`src/rtl/mem_access_unit.sv`:
```
// Data-memory access unit: one Avalon-MM transfer per load/store, stalls the core until it completes,
// builds byte enables / replicated store data and returns extended or merged load data.
module mem_access_unit #(
    parameter int unsigned TIMEOUT_CYCLES = 0
) (
    input  logic        clk,
    input  logic        rst_n,
    input  logic        mem_read,
    input  logic        mem_write,
    input  logic [5:0]  opcode,
    input  logic [31:0] addr,
    input  logic [31:0] store_data,
    input  logic [31:0] rt_old,
    output logic        stall,
    output logic [31:0] load_data,
    output logic        load_valid,
    output logic        addr_error,
    output logic        bus_timeout,
    output logic [31:0] avm_address,
    output logic        avm_read,
    output logic        avm_write,
    output logic [31:0] avm_writedata,
    output logic [3:0]  avm_byteenable,
    input  logic        avm_waitrequest,
    input  logic [31:0] avm_readdata
);

    localparam logic [5:0] OP_LB  = 6'h20;
    localparam logic [5:0] OP_LH  = 6'h21;
    localparam logic [5:0] OP_LWL = 6'h22;
    localparam logic [5:0] OP_LBU = 6'h24;
    localparam logic [5:0] OP_LHU = 6'h25;
    localparam logic [5:0] OP_LWR = 6'h26;
    localparam logic [5:0] OP_SB  = 6'h28;
    localparam logic [5:0] OP_SH  = 6'h29;

    typedef enum logic [1:0] {IDLE, REQ, DONE} state_t;

    state_t      state_q, state_d;
    logic [5:0]  op_q, op_d;
    logic [1:0]  off_q, off_d;
    logic [31:0] rt_q, rt_d;
    logic        is_read_q, is_read_d;
    logic [31:0] wait_cnt_q, wait_cnt_d;
    logic [31:0] load_data_q, load_data_d;
    logic [31:0] avm_address_q, avm_address_d;
    logic        avm_read_q, avm_read_d;
    logic        avm_write_q, avm_write_d;
    logic [31:0] avm_writedata_q, avm_writedata_d;
    logic [3:0]  avm_byteenable_q, avm_byteenable_d;

    logic is_byte, is_half, is_lwlr, misaligned;

    // Shapes the raw read word into the register value for the latched load opcode and byte offset.
    function automatic logic [31:0] shape_load(input logic [5:0] op, input logic [1:0] o,
                                               input logic [31:0] w, input logic [31:0] rt);
        logic [15:0] lo;
        logic [31:0] r;
        case (o)
            2'd0:    lo = w[15:0];
            2'd1:    lo = w[23:8];
            2'd2:    lo = w[31:16];
            default: lo = {8'h00, w[31:24]};
        endcase
        case (op)
            OP_LB:   r = {{24{lo[7]}}, lo[7:0]};
            OP_LBU:  r = {24'h0, lo[7:0]};
            OP_LH:   r = {{16{lo[15]}}, lo};
            OP_LHU:  r = {16'h0, lo};
            OP_LWL: begin
                case (o)
                    2'd0:    r = {w[7:0],  rt[23:0]};
                    2'd1:    r = {w[15:0], rt[15:0]};
                    2'd2:    r = {w[23:0], rt[7:0]};
                    default: r = w;
                endcase
            end
            OP_LWR: begin
                case (o)
                    2'd0:    r = w;
                    2'd1:    r = {rt[31:24], w[31:8]};
                    2'd2:    r = {rt[31:16], w[31:16]};
                    default: r = {rt[31:8],  w[31:24]};
                endcase
            end
            default: r = w;
        endcase
        return r;
    endfunction

    always_comb begin
        state_d          = state_q;
        op_d             = op_q;
        off_d            = off_q;
        rt_d             = rt_q;
        is_read_d        = is_read_q;
        wait_cnt_d       = wait_cnt_q;
        load_data_d      = load_data_q;
        avm_address_d    = avm_address_q;
        avm_read_d       = avm_read_q;
        avm_write_d      = avm_write_q;
        avm_writedata_d  = avm_writedata_q;
        avm_byteenable_d = avm_byteenable_q;
        stall            = 1'b0;
        addr_error       = 1'b0;
        bus_timeout      = 1'b0;

        // A store wins over a simultaneous load, so LWL/LWR merging only applies to pure reads.
        is_byte    = (opcode == OP_LB) || (opcode == OP_LBU) || (opcode == OP_SB);
        is_half    = (opcode == OP_LH) || (opcode == OP_LHU) || (opcode == OP_SH);
        is_lwlr    = !mem_write && ((opcode == OP_LWL) || (opcode == OP_LWR));
        misaligned = is_half ? addr[0] : (!is_byte && !is_lwlr && (addr[1:0] != 2'b00));

        case (state_q)
            IDLE: begin
                if (mem_read || mem_write) begin
                    if (misaligned) begin
                        addr_error = 1'b1;
                    end else begin
                        stall         = 1'b1;
                        state_d       = REQ;
                        op_d          = opcode;
                        off_d         = addr[1:0];
                        rt_d          = rt_old;
                        is_read_d     = !mem_write;
                        wait_cnt_d    = '0;
                        avm_address_d = {addr[31:2], 2'b00};
                        avm_read_d    = !mem_write;
                        avm_write_d   = mem_write;
                        if (!mem_write) begin
                            avm_byteenable_d = 4'hF;
                            avm_writedata_d  = '0;
                        end else if (is_byte) begin
                            avm_byteenable_d = 4'b0001 << addr[1:0];
                            avm_writedata_d  = {4{store_data[7:0]}};
                        end else if (is_half) begin
                            avm_byteenable_d = addr[1] ? 4'b1100 : 4'b0011;
                            avm_writedata_d  = {2{store_data[15:0]}};
                        end else begin
                            avm_byteenable_d = 4'hF;
                            avm_writedata_d  = store_data;
                        end
                    end
                end
            end
            REQ: begin
                stall = 1'b1;
                if (!avm_waitrequest) begin
                    avm_read_d  = 1'b0;
                    avm_write_d = 1'b0;
                    state_d     = DONE;
                    if (is_read_q) begin
                        load_data_d = shape_load(op_q, off_q, avm_readdata, rt_q);
                    end
                end else if ((TIMEOUT_CYCLES != 0) && (wait_cnt_q == 32'(TIMEOUT_CYCLES - 1))) begin
                    stall       = 1'b0;
                    bus_timeout = 1'b1;
                    avm_read_d  = 1'b0;
                    avm_write_d = 1'b0;
                    state_d     = IDLE;
                end else begin
                    wait_cnt_d = wait_cnt_q + 32'd1;
                end
            end
            default: begin
                state_d = IDLE;
            end
        endcase
    end

    always_ff @(posedge clk or negedge rst_n) begin
        if (!rst_n) begin
            state_q          <= IDLE;
            op_q             <= '0;
            off_q            <= '0;
            rt_q             <= '0;
            is_read_q        <= 1'b0;
            wait_cnt_q       <= '0;
            load_data_q      <= '0;
            avm_address_q    <= '0;
            avm_read_q       <= 1'b0;
            avm_write_q      <= 1'b0;
            avm_writedata_q  <= '0;
            avm_byteenable_q <= '0;
        end else begin
            state_q          <= state_d;
            op_q             <= op_d;
            off_q            <= off_d;
            rt_q             <= rt_d;
            is_read_q        <= is_read_d;
            wait_cnt_q       <= wait_cnt_d;
            load_data_q      <= load_data_d;
            avm_address_q    <= avm_address_d;
            avm_read_q       <= avm_read_d;
            avm_write_q      <= avm_write_d;
            avm_writedata_q  <= avm_writedata_d;
            avm_byteenable_q <= avm_byteenable_d;
        end
    end

    assign load_valid     = (state_q == DONE) && is_read_q;
    assign load_data      = load_data_q;
    assign avm_address    = avm_address_q;
    assign avm_read       = avm_read_q;
    assign avm_write      = avm_write_q;
    assign avm_writedata  = avm_writedata_q;
    assign avm_byteenable = avm_byteenable_q;

endmodule
```
`config.mk`:
```
export PLATFORM = ihp-sg13g2
export DESIGN_NAME = mem_access_unit
export DESIGN_NICKNAME = d
export VERILOG_FILES = /design/src/rtl/mem_access_unit.sv
export SDC_FILE = /design/constraint.sdc
export NUM_CORES = 1
export LEC_CHECK = 0
export ABC_AREA = 1
export ABC_CLOCK_PERIOD_IN_PS = 4800
export BUFFER_PORTS_ARGS = -buffer_cell sg13g2_buf_1
export CORE_MARGIN = 30
export CORE_UTILIZATION = 58
export DETAILED_ROUTE_END_ITERATION = 10
export PLACE_DENSITY = 0.88
export SLEW_MARGIN = 20
export SYNTH_ARGS = -nofsm -noshare
export SYNTH_HDL_FRONTEND = slang
export SYNTH_SLANG_ARGS = --single-unit
```
`constraint.sdc`:
```
create_clock -name clk -period 4.8 [get_ports clk]
set_input_delay 1.2 -clock clk [delete_from_list [all_inputs] [get_ports clk]]
set_output_delay 1.2 -clock clk [all_outputs]
set_load 0.01 [all_outputs]
```
==> results of run 1 <==
## through the flow
step           hold slack [ns]  worst slack [ns]  instances  util [%]  area, µm²
2_1_floorplan            0.267              1.60       1015         -      14400
3_3_place_gp             0.276              1.53       1299      65.9      16000
3_5_place_dp             0.282              1.47       1299      65.9      16000
4_1_cts                  0.289              1.49       1363      72.4      17600
5_1_grt                  0.305              1.37       1363      72.4      17600
6_report                 0.286              1.46       1363      72.4      17600
## Yosys cell counts
master,count,area share [%]
inv_1,96,3.6
nor2_2,21,1.6
o21ai_1,105,6.6
buf_2,17,1.1
a21oi_1,42,2.7
nand3_1,42,2.7
nand2_1,321,16
nand2b_1,23,1.5
buf_1,9,0.45
and2_1,4,0.25
nor3_2,1,0.11
nor3_1,7,0.44
a21oi_2,9,0.91
buf_4,8,0.81
a21o_1,2,0.18
dfrbpq_1,143,49
a22oi_1,38,2.9
and3_1,1,0.088
inv_2,5,0.25
nor2b_1,13,0.82
tielo,1,0.051
nand2_2,17,1.3
nor2_1,67,3.4
buf_8,20,3.3
nand4_1,1,0.076
## worst reg2reg max path, stage delays in order (launching register included)
cell and delay (ns):
dfrbpq_1 0.20, nor2_1 0.14, inv_1 0.06, a21oi_1 0.12
nand3_1 0.34, buf_1 0.20, buf_1 0.18, buf_1 0.16
buf_1 0.16, buf_1 0.15, buf_1 0.15, o21ai_1 0.11
## flip-flops by register name, indices dropped and copies added, names as in the netlist
| name | count |
|---|---|
| avm_read | 1 |
| avm_write | 1 |
| state_q | 2 |
| rt_q | 32 |
| load_data | 32 |
| avm_address | 30 |
| op_q | 6 |
| is_read_q | 1 |
| avm_writedata | 32 |
| off_q | 2 |
| avm_byteenable | 4 |
## report_power, final
group	switching [mW]	total, mW	internal, mW
logic	0.613	0.956	0.343
registers	0.159	2.32	2.16
clock network	0.433	1.43	0.997
total	1.21	4.70	3.50
## routing by layer
| layer | wire (µm) | vias up | global-route usage (%) |
|---|---|---|---|
| Metal5 | 17 | - | 0 |
| Metal4 | 2830 | 4 | 0.511 |
| Metal3 | 17500 | 401 | 17.0 |
| Metal2 | 18500 | 3656 | 26.7 |
| Metal1 | - | 4035 | - |
## area by class of cell
type                       instances  area [µm²]
sequential                       143        7010
inverter                         101         559
clock inverter                    15        81.6
clock buffer                      49        1500
multi-input combinational        714        5980
tie                                3        21.8
timing repair buffer             338        2450
fill                            1134        6720
## worst min-delay path by stage
| stage | to | slack, ns |
|---|---|---|
| 2_1_floorplan | rt_q[24]$_DFFE_PN0P_ | 0.27 |
| 3_3_place_gp | avm_address[24]$_DFFE_PN0P_ | 0.28 |
| 3_5_place_dp | avm_address[2]$_DFFE_PN0P_ | 0.28 |
| 4_1_cts | avm_address[14]$_DFFE_PN0P_ | 0.29 |
| 5_1_grt | avm_address[7]$_DFFE_PN0P_ | 0.30 |
| 6_report | avm_address[2]$_DFFE_PN0P_ | 0.29 |
## kinds of logic (layout without fill, tap and decap cells)
kind of cell,Yosys count,after routing,synth area share (%)
flip-flops,143,143,48.8
AO/OA/AOI/OAI,196,196,13.2
other,1,3,0.0505
buffers and inverters,155,503,9.52
AND/OR/NAND/NOR,518,518,28.4
==> results.txt, run 1 <==
----------------------------------------------------
[Run]
  Max-cap violations ... 0

[Timing]
  Minimum clock period after layout ... 3.34 ns
  Pins over their fanout limit ... 1
  Worst relative slew slack ... 80.3%
  Slew @ Worst Pin ... 0.493 ns
  Final clock period utilization by the worst path ... 69.6%
  Max Clock Skew ... 0.0109 ns
  Finish-stage setup viols ... 0
  Maximum clock rate ... 299 MHz
  Final-report hold violation count ... 0
  Max-slew violation total from the final report ... 0
  Fin Setup TNS ... 0 ns
  RSZ-0062 raised after global routing ... false

[Routing]
  Number of DRC violations after detailed-routing iteration 0 ... 616
  Overall via count from detail_route ... 8,096
  Wire length reported by the detailed router ... 38.9 mm
  Antenna Violating Nets Remaining ... 0
  Routed wirelength normalized by instance count ... 28.5 µm
  First-pass DRT Iterations ... 5
  Vias per std cell ... 5.94
  DR DRC count ... 0

[Pwr]
  Worst-case vdd ir drop ... 0.00473 V
  Leakage ... 537 nW
  Pwr dens ... 267 mW/mm²
  Total power of the final layout ... 4.70 mW

[GRT]
  Global-route wire length before repair ... 58.1 mm
  Residual overflow from global routing ... 0
  Vias in the first global route ... 7,857
  Pin count of the biggest net entering global routing ... 17
  Global routing usage summed across all routing layers ... 10.8%
  Initial antenna violation count ... 0

[Die]
  Well-tap cell count ... 0
  Die outline height ... 217 µm
  I/O Pins ... 245
  CORE AREA ... 0.0243 mm²
  Cell Rows ... 41
  Die W ... 217 µm
  Die outline area ... 0.0472 mm²
  Initial standard-cell utilization of the core ... 59.0%

[Logic synthesis]
  Library cells used by synthesis ... 25
  Synth warnings ... 1
  Register area share after synthesis ... 48.8%
  Synthesized flop and latch total ... 143
  Post-synthesis instance total ... 1,013
  Area of the mapped netlist ... 0.0144 mm²
  Average size of a mapped cell ... 14.2 µm²

[Cells and area]
  Number of nets in the layout ... 1,489
  Area growth from synthesis to layout ... 22.6%
  Share of post-route cells with drive strength above 1 ... 7.48%
  Most common library cell in the layout ignoring fill and taps ... buf_1
  Diode count ... 0
  Commonest cells after routing, fill and taps aside ... 338 x buf_1, 321 x nand2_1, 143 x dfrbpq_1, 111 x inv_1, 105 x o21ai_1

[Worst setup path]
  Critical path buffer and inverter count ... 3
  Startpoint type of the worst setup path ... input port
  Required arrival time at the worst endpoint ... 3.60 ns
  Cell type of the slowest stage on the worst timing path ... nand3_1
  Worst Setup End Kind ... output pin
  CP Cell Sequence ... buf_1 > inv_1 > nand4_1 > nand3_1 > nand3_1 > nand2_1 > buf_1
  Peak per-stage delay on the critical path ... 0.31 ns
  Kind of critical path ... in -> out
  Kind of cell adding the most delay to the critical path ... simple AND/OR/NAND/NOR gates
  Reg2Reg Setup Slack ... 2.69 ns
  CP Data Arrival Time ... 2.14 ns
  Reg2Reg Capture Point ... avm_address[3]$_DFFE_PN0P_
  Source of the worst register-to-register timing path ... state_q[1]$_DFFE_PN0P_
  Levels on crit path ... 7
  Critical path peak fanout ... 8
  Length in cells of the worst reg-to-reg path ... 11
  Capture point of the critical path ... stall
  Start point of the critical path ... opcode[0]

[Clock network]
  Clock insertion delay at the later pin of the skew report ... 0.38 ns
  Number of setup buffers added after CTS ... 0
  Clock tree from TritonCTS ... done
  Clock-pin slew on the worst setup and hold paths ... 0.03 ns
  H-tree lvl count ... 5
  CTS Root Buffer Type ... buf_8
  Sink Count ... 143
  Cts-stage hold buffer count ... 0
  Number of gates resized after cts ... 0
  Maximum number of buffers from clock root to sink ... 3
  Number of buffers created by CTS ... 49

[Outcome]
  Violations in the final reports ... fanout limit
  Status ... finished, violations left

[Min path]
  Hold wc startpoint ... avm_address[2]$_DFFE_PN0P_
  Hold path cells ... 2
  Worst hold-check path type ... reg -> reg

[Place]
  Number of buffer cells added on primary ports ... 241
  Routability Congestion ... 0.620
  Half-perimeter wire length of the detailed placement result ... 31.5 mm

----------------------------------------------------
(Power assumes the default switching activity.)
==> run 2: changes to the inputs <==
Settings changed: ABC_CLOCK_PERIOD_IN_PS 4800 to 3300, CORE_UTILIZATION 58 to 54, PLACE_DENSITY 0.88 to 0.83.
Clock period 4.8 ns to 3.3 ns, I/O delays scaled along.
==> run 2 against run 1 <==
Compared with the run above:
- the flow still finishes with violations (fanout limit)
- register-to-register slack worse by 1.5 ns
- via count is 2.6% lower
- sequential cell count stayed put
- hold slack worse by 0.0020 ns
- die area is 5.3% higher
- core utilization is 5.9 points lower
- critical endpoint unchanged
- largest power group unchanged
- highest routed layer unchanged
==> results.txt, run 2 (synthesized netlist as in run 1, its figures left out) <==
----------------------------------------------------
[Outcome]
  Status ... finished, violations left
  Violations in the final reports ... fanout limit

[Timing]
  Final-report hold violation count ... 0
  Max Clock Skew ... 0.00732 ns
  Maximum clock rate ... 373 MHz
  Minimum clock period after layout ... 2.68 ns
  Finish-stage setup viols ... 0
  Final clock period utilization by the worst path ... 81.3%
  Pins over their fanout limit ... 1
  Max-slew violation total from the final report ... 0
  Worst relative slew slack ... 74.9%
  Fin Setup TNS ... 0 ns
  Slew @ Worst Pin ... 0.630 ns
  RSZ-0062 raised after global routing ... false

[Die]
  Cell Rows ... 43
  Die outline area ... 0.0498 mm²
  Die W ... 223 µm
  Initial standard-cell utilization of the core ... 54.3%
  Well-tap cell count ... 0
  I/O Pins ... 245
  CORE AREA ... 0.0264 mm²
  Die outline height ... 223 µm

[Clock network]
  Clock tree from TritonCTS ... done
  Maximum number of buffers from clock root to sink ... 3
  CTS Root Buffer Type ... buf_8
  Clock insertion delay at the later pin of the skew report ... 0.37 ns
  Sink Count ... 143
  Number of setup buffers added after CTS ... 0
  Number of gates resized after cts ... 0
  Cts-stage hold buffer count ... 0
  Clock-pin slew on the worst setup and hold paths ... 0.02 ns
  H-tree lvl count ... 5
  Number of buffers created by CTS ... 49

[Worst setup path]
  Worst Setup End Kind ... output pin
  Critical path peak fanout ... 8
  Kind of cell adding the most delay to the critical path ... simple AND/OR/NAND/NOR gates
  Kind of critical path ... in -> out
  CP Data Arrival Time ... 1.86 ns
  Required arrival time at the worst endpoint ... 2.47 ns
  Length in cells of the worst reg-to-reg path ... 9
  CP Cell Sequence ... buf_1 > inv_2 > nor2_2 > nand2_1 > nand3_1 > nand3_1 > nand2_1 > buf_1
  Reg2Reg Setup Slack ... 1.23 ns
  Cell type of the slowest stage on the worst timing path ... nand3_1
  Peak per-stage delay on the critical path ... 0.29 ns
  Startpoint type of the worst setup path ... input port
  Reg2Reg Capture Point ... load_data[28]$_DFFE_PN0P_
  Source of the worst register-to-register timing path ... op_q[5]$_DFFE_PN0P_
  Critical path buffer and inverter count ... 3

[Run]
  Max-cap violations ... 0

[Pwr]
  Worst-case vdd ir drop ... 0.00443 V
  Total power of the final layout ... 6.81 mW
  Pwr dens ... 387 mW/mm²
  Leakage ... 662 nW

[Cells and area]
  Fin area ... 0.0176 mm²
  Most common library cell in the layout ignoring fill and taps ... buf_1
  Area growth from synthesis to layout ... 22.4%
  Number of nets in the layout ... 1,485
  Diode count ... 0
  Commonest cells after routing, fill and taps aside ... 333 x buf_1, 321 x nand2_1, 143 x dfrbpq_1, 111 x inv_1, 105 x o21ai_1
  Non-filler cells in the finished layout ... 1,359
  Share of post-route cells with drive strength above 1 ... 7.58%

[Routing]
  Overall via count from detail_route ... 7,884
  Number of DRC violations after detailed-routing iteration 0 ... 531
  Antenna Violating Nets Remaining ... 0
  Vias per std cell ... 5.80
  DR DRC count ... 0
  Wire length reported by the detailed router ... 37.8 mm
  Routed wirelength normalized by instance count ... 27.8 µm
  Detail Route Metal4 WL ... 2.00 mm
  First-pass DRT Iterations ... 4
  Metal2 layer wirelength in the final routing ... 18.0 mm
  Max layer used ... Metal5
  Detailed-routed wire length on Metal3 ... 17.8 mm

[Min path]
  Worst Hold Endpoint ... off_q[1]$_DFFE_PN0P_
  Hold path cells ... 2
  Worst hold-check path type ... reg -> reg
  Hold wc startpoint ... off_q[1]$_DFFE_PN0P_

[Place]
  Cell area after placement ... 0.0160 mm²
  Inst Count DP ... 1,295
  Number of buffer cells added on primary ports ... 241
  Routability Congestion ... 0.619
  Half-perimeter wire length of the detailed placement result ... 31.1 mm

[GRT]
  Vias in the first global route ... 7,795
  Global routing usage summed across all routing layers ... 10.0%
  Residual overflow from global routing ... 0
  Initial antenna violation count ... 0
  Global-route wire length before repair ... 55.5 mm
  Pin count of the biggest net entering global routing ... 17

----------------------------------------------------
[run 2: worst reg2reg max path: stages (launching register included)]
cell and delay (ns):
dfrbpq_1 0.19, inv_2 0.03, nor3_2 0.17, nand3_1 0.43
o21ai_1 0.65, buf_1 0.28, nand2_2 0.07, nand2_2 0.04
nor2_2 0.05, nor2_2 0.04
[run 2: worst max path at each step]
stage | endpoint | from | depth (start not counted) | slack (ns)
6_report | stall | opcode[5] | 8 | 0.62
5_1_grt | stall | opcode[5] | 8 | 0.53
4_1_cts | stall | opcode[5] | 8 | 0.63
3_5_place_dp | avm_address[5]$_DFFE_PN0P_ | opcode[5] | 14 | 0.63
3_3_place_gp | stall | opcode[5] | 8 | 0.71
2_1_floorplan | stall | opcode[2] | 10 | 0.85
[run 2: per-stage QoR]
stage | hold WS, ns | setup WS, ns | util, %
after floorplan | 0.267 | 0.848 | -
after global placement | 0.278 | 0.712 | 60.5
after detailed placement | 0.281 | 0.632 | 60.5
after CTS | 0.289 | 0.634 | 66.5
after global routing | 0.303 | 0.530 | 66.5
final | 0.284 | 0.618 | 66.5
[run 2: final cells by class]
class | count | area (µm²)
clock inverters | 15 | 81.6
repair buffers | 334 | 2430
tie cells | 3 | 21.8
fillers | 1363 | 8870
inverters | 101 | 559
clock buffers | 49 | 1500
multi-input cells | 714 | 5980
flip-flops and latches | 143 | 7010
[run 2: layer usage]
| metal | GRT usage (%) | vias up |
|---|---|---|
| Metal1 | - | 4017 |
| Metal2 | 24.1 | 3540 |
| Metal3 | 16.6 | 325 |
| Metal4 | 0.285 | 2 |
| Metal5 | 0 | - |
[run 2: report_power, final]
part,internal (mW),total [mW],switching (mW)
Sequential,3.14,3.37,0.233
Combinational,0.498,1.36,0.866
Clock,1.45,2.07,0.622
Total,5.08,6.81,1.72
==> run 3: changes to the inputs <==
Settings changed: ABC_AREA 1 to 0, ABC_CLOCK_PERIOD_IN_PS 3300 to 2550, CORE_UTILIZATION 54 to 53, PLACE_DENSITY 0.83 to 0.82.
Clock period 3.3 ns to 2.55 ns, I/O delays scaled along.
==> run 3 against run 2 <==
Compared with the run above:
- critical endpoint unchanged
- final area fell by 4.6%
- global-route usage fell by 0.11 points
- critical path depth fell by 1
- largest power group unchanged
- total power rose by 26%
- synthesized area fell by 5.8%
- sequential cell count did not move
- sequential share of layout area rose by 1.9 points
- combinational power rose by 15%
- cell count fell by 21%
- highest routed layer unchanged
- routed wire length fell by 3.8%
- the run still ends with fanout limit unresolved
==> results.txt, run 3 <==
----------------------------------------------------
[Outcome]
  Status ... finished, violations left
  Violations in the final reports ... fanout limit

[Logic synthesis]
  Register area share after synthesis ... 51.8%
  Biggest area consumer among synthesized cells ... dfrbpq_1
  Yosys top cell area share ... 51.8%
  Top flip-flop cell by instance count after synthesis ... dfrbpq_1
  Library cells used by synthesis ... 35
  Post-synthesis instance total ... 733
  Area of the mapped netlist ... 0.0135 mm²
  Synth cell count leaders ... 143 x dfrbpq_1, 98 x mux2_1, 58 x nand2_1
  Synthesized flop and latch total ... 143
  Synth warnings ... 1
  Cell with the most instances after synthesis ... dfrbpq_1
  Average size of a mapped cell ... 18.4 µm²
  Cell types occupying the most area after synthesis ... dfrbpq_1 52%, mux2_1 13%, a22oi_1 4.5%

[Pwr]
  Net Switching ... 1.96 mW
  Relative contribution of combinational cells to total power ... 18.3%
  Cell internal pwr ... 6.60 mW
  Worst-case vdd ir drop ... 0.00388 V
  Total power of the final layout ... 8.56 mW
  Pwr dens ... 510 mW/mm²
  Switching power share of the total ... 22.9%
  Sequential cell fraction of total power ... 50.4%
  Leakage ... 650 nW
  Power share of the clock group ... 31.3%

[Worst setup path]
  Peak per-stage delay on the critical path ... 0.21 ns
  Worst Setup End Kind ... output pin
  Critical path buffer and inverter count ... 3
  CP Cell Sequence ... buf_1 > inv_1 > nand3_1 > a22oi_1 > o21ai_1 > nand2_1 > buf_1
  CP Data Arrival Time ... 1.62 ns
  Kind of critical path ... in -> out
  Startpoint type of the worst setup path ... input port
  Most Frequent Cell on Critical Path ... buf_1
  Critical path peak fanout ... 8
  Cell type of the slowest stage on the worst timing path ... a22oi_1
  Required arrival time at the worst endpoint ... 1.91 ns
  Kind of cell adding the most delay to the critical path ... buffers and inverters

[Cells and area]
  Most common library cell in the layout ignoring fill and taps ... buf_1
  Number of nets in the layout ... 1,195
  Share of post-route cells with drive strength above 1 ... 5.43%
  Commonest cells after routing, fill and taps aside ... 328 x buf_1, 143 x dfrbpq_1, 98 x mux2_1, 65 x inv_1, 58 x nand2_1
  Area growth from synthesis to layout ... 24.0%
  Non-filler cells in the finished layout ... 1,069
  Diode count ... 0

[Timing]
  Worst Hold Margin ... 0.281 ns
  Maximum clock rate ... 442 MHz
  Max-slew violation total from the final report ... 0
  Slew @ Worst Pin ... 0.399 ns
  Fin Setup TNS ... 0 ns
  Worst path setup slack after routing ... 0.290 ns
  Max Clock Skew ... 0.00819 ns
  Minimum clock period after layout ... 2.26 ns
  Final-report hold violation count ... 0
  Finish-stage setup viols ... 0
  Final clock period utilization by the worst path ... 88.6%
  Pins over their fanout limit ... 1
  Worst relative slew slack ... 84.1%
  RSZ-0062 raised after global routing ... false

[Clock network]
  Sink Count ... 143
  Number of gates resized after cts ... 0
  Number of setup buffers added after CTS ... 0
  Clock insertion delay at the later pin of the skew report ... 0.37 ns
  Cts-stage hold buffer count ... 0
  Maximum number of buffers from clock root to sink ... 3
  CTS Root Buffer Type ... buf_8
  Clock-pin slew on the worst setup and hold paths ... 0.03 ns
  H-tree lvl count ... 5
  Number of buffers created by CTS ... 49
  Clock tree from TritonCTS ... done

[GRT]
  Initial antenna violation count ... 0
  Global-route wire length before repair ... 53.2 mm
  GRT Metal3 Usage ... 16.1%
  Busiest layer in global routing ... Metal2
  Vias in the first global route ... 7,018
  Residual overflow from global routing ... 0
  Metal2 track demand over resource ... 24.4%
  Global routing usage summed across all routing layers ... 9.93%
  Metal4 layer usage reported by global route ... 0.0362%
  Pin count of the biggest net entering global routing ... 17

[Routing]
  Routed wirelength normalized by instance count ... 34.0 µm
  Vias per std cell ... 6.35
  First-pass DRT Iterations ... 5
  Number of DRC violations after detailed-routing iteration 0 ... 443
  Overall via count from detail_route ... 6,789
  Antenna Violating Nets Remaining ... 0
  Wire length reported by the detailed router ... 36.3 mm
  DR DRC count ... 0

[Die]
  Die W ... 220 µm
  Initial standard-cell utilization of the core ... 53.4%
  Die outline area ... 0.0483 mm²
  I/O Pins ... 245
  Cell Rows ... 42
  CORE AREA ... 0.0253 mm²
  Well-tap cell count ... 0
  Die outline height ... 220 µm

[Place]
  Inst Count DP ... 1,005
  Routability Congestion ... 0.615
  Half-perimeter wire length of the detailed placement result ... 29.8 mm
  Number of buffer cells added on primary ports ... 241
  DP Worst Slack ... 0.264 ns

[Run]
  Max-cap violations ... 0

[Min path]
  Worst hold-check path type ... reg -> reg

----------------------------------------------------
-- run 3: changes by cell type after synthesis, moves of 31 or more --
cell,change
nand2_1,-263
a221oi_1,+31
mux2_1,+98
inv_1,-46
o21ai_1,-49
-- run 3: path summary, 6_finish.rpt --
check / startpoint / to / slack [ns] / depth (start not counted)
min: avm_writedata[5]$_DFFE_PN0P_ / avm_writedata[5]$_DFFE_PN0P_ / 0.28 / 2
min in group asynchronous: rst_n / rt_q[20]$_DFFE_PN0P_ / 0.82 / 2
max reg2reg: off_q[0]$_DFFE_PN0P_ / load_data[0]$_DFFE_PN0P_ / 0.92 / 7
min reg2reg: avm_writedata[5]$_DFFE_PN0P_ / avm_writedata[5]$_DFFE_PN0P_ / 0.28 / 2
max in group asynchronous: rst_n / rt_q[17]$_DFFE_PN0P_ / 1.23 / 4
max: opcode[0] / stall / 0.29 / 7
-- run 3: tightest hold or removal path, delay by kind of cell (launching register included) --
family / cells / cell delay, ns
AO/OA/AOI/OAI: 1 / 0.04
AND/OR/NAND/NOR: 1 / 0.04
flip-flops: 1 / 0.18
-- run 3: power groups by stage --
stage	clock, mW	combinational [mW]	sequential, mW
2_1_floorplan	0	0.854	4.35
3_3_place_gp	0	1.54	4.31
3_5_place_dp	0	1.57	4.33
4_1_cts	2.70	1.59	4.31
5_1_grt	2.81	1.73	4.37
6_report	2.68	1.57	4.31
-- run 3: area by class of cell --
class / count / area [µm²]
Clock buffer: 49 / 1500
Tie cell: 3 / 21.8
Inverter: 50 / 272
Clock inverter: 15 / 81.6
Fill cell: 1236 / 8540
Sequential cell: 143 / 7010
Timing Repair Buffer: 330 / 2400
Multi-Input combinational cell: 479 / 5480
-- run 3: metrics by stage --
stage	util (%)	instance area, µm²
global route	66.3	16800
detailed placement	60.0	15200
finish	66.3	16800
floorplan	-	13500
CTS	66.3	16800
global placement	60.0	15200
-- run 3: cell families (layout without fill, tap and decap cells) --
logic type | Yosys count | count (layout) | share of synthesized area [%]
compound gates | 190 | 190 | 14.9
xor+xnor | 1 | 1 | 0.107
buf+inv | 110 | 444 | 7.61
flops | 143 | 143 | 51.8
mux | 100 | 100 | 13.7
other cells | 1 | 3 | 0.0537
simple gates | 188 | 188 | 11.8
-- run 3: layer usage --
| metal | share of wire [%] | wire, µm | vias to the layer above |
|---|---|---|---|
| Metal5 | 0.18 | 65 | - |
| Metal4 | 4.2 | 1510 | 13 |
| Metal3 | 46 | 16600 | 278 |
| Metal2 | 50 | 18200 | 3126 |
| Metal1 | - | - | 3372 |
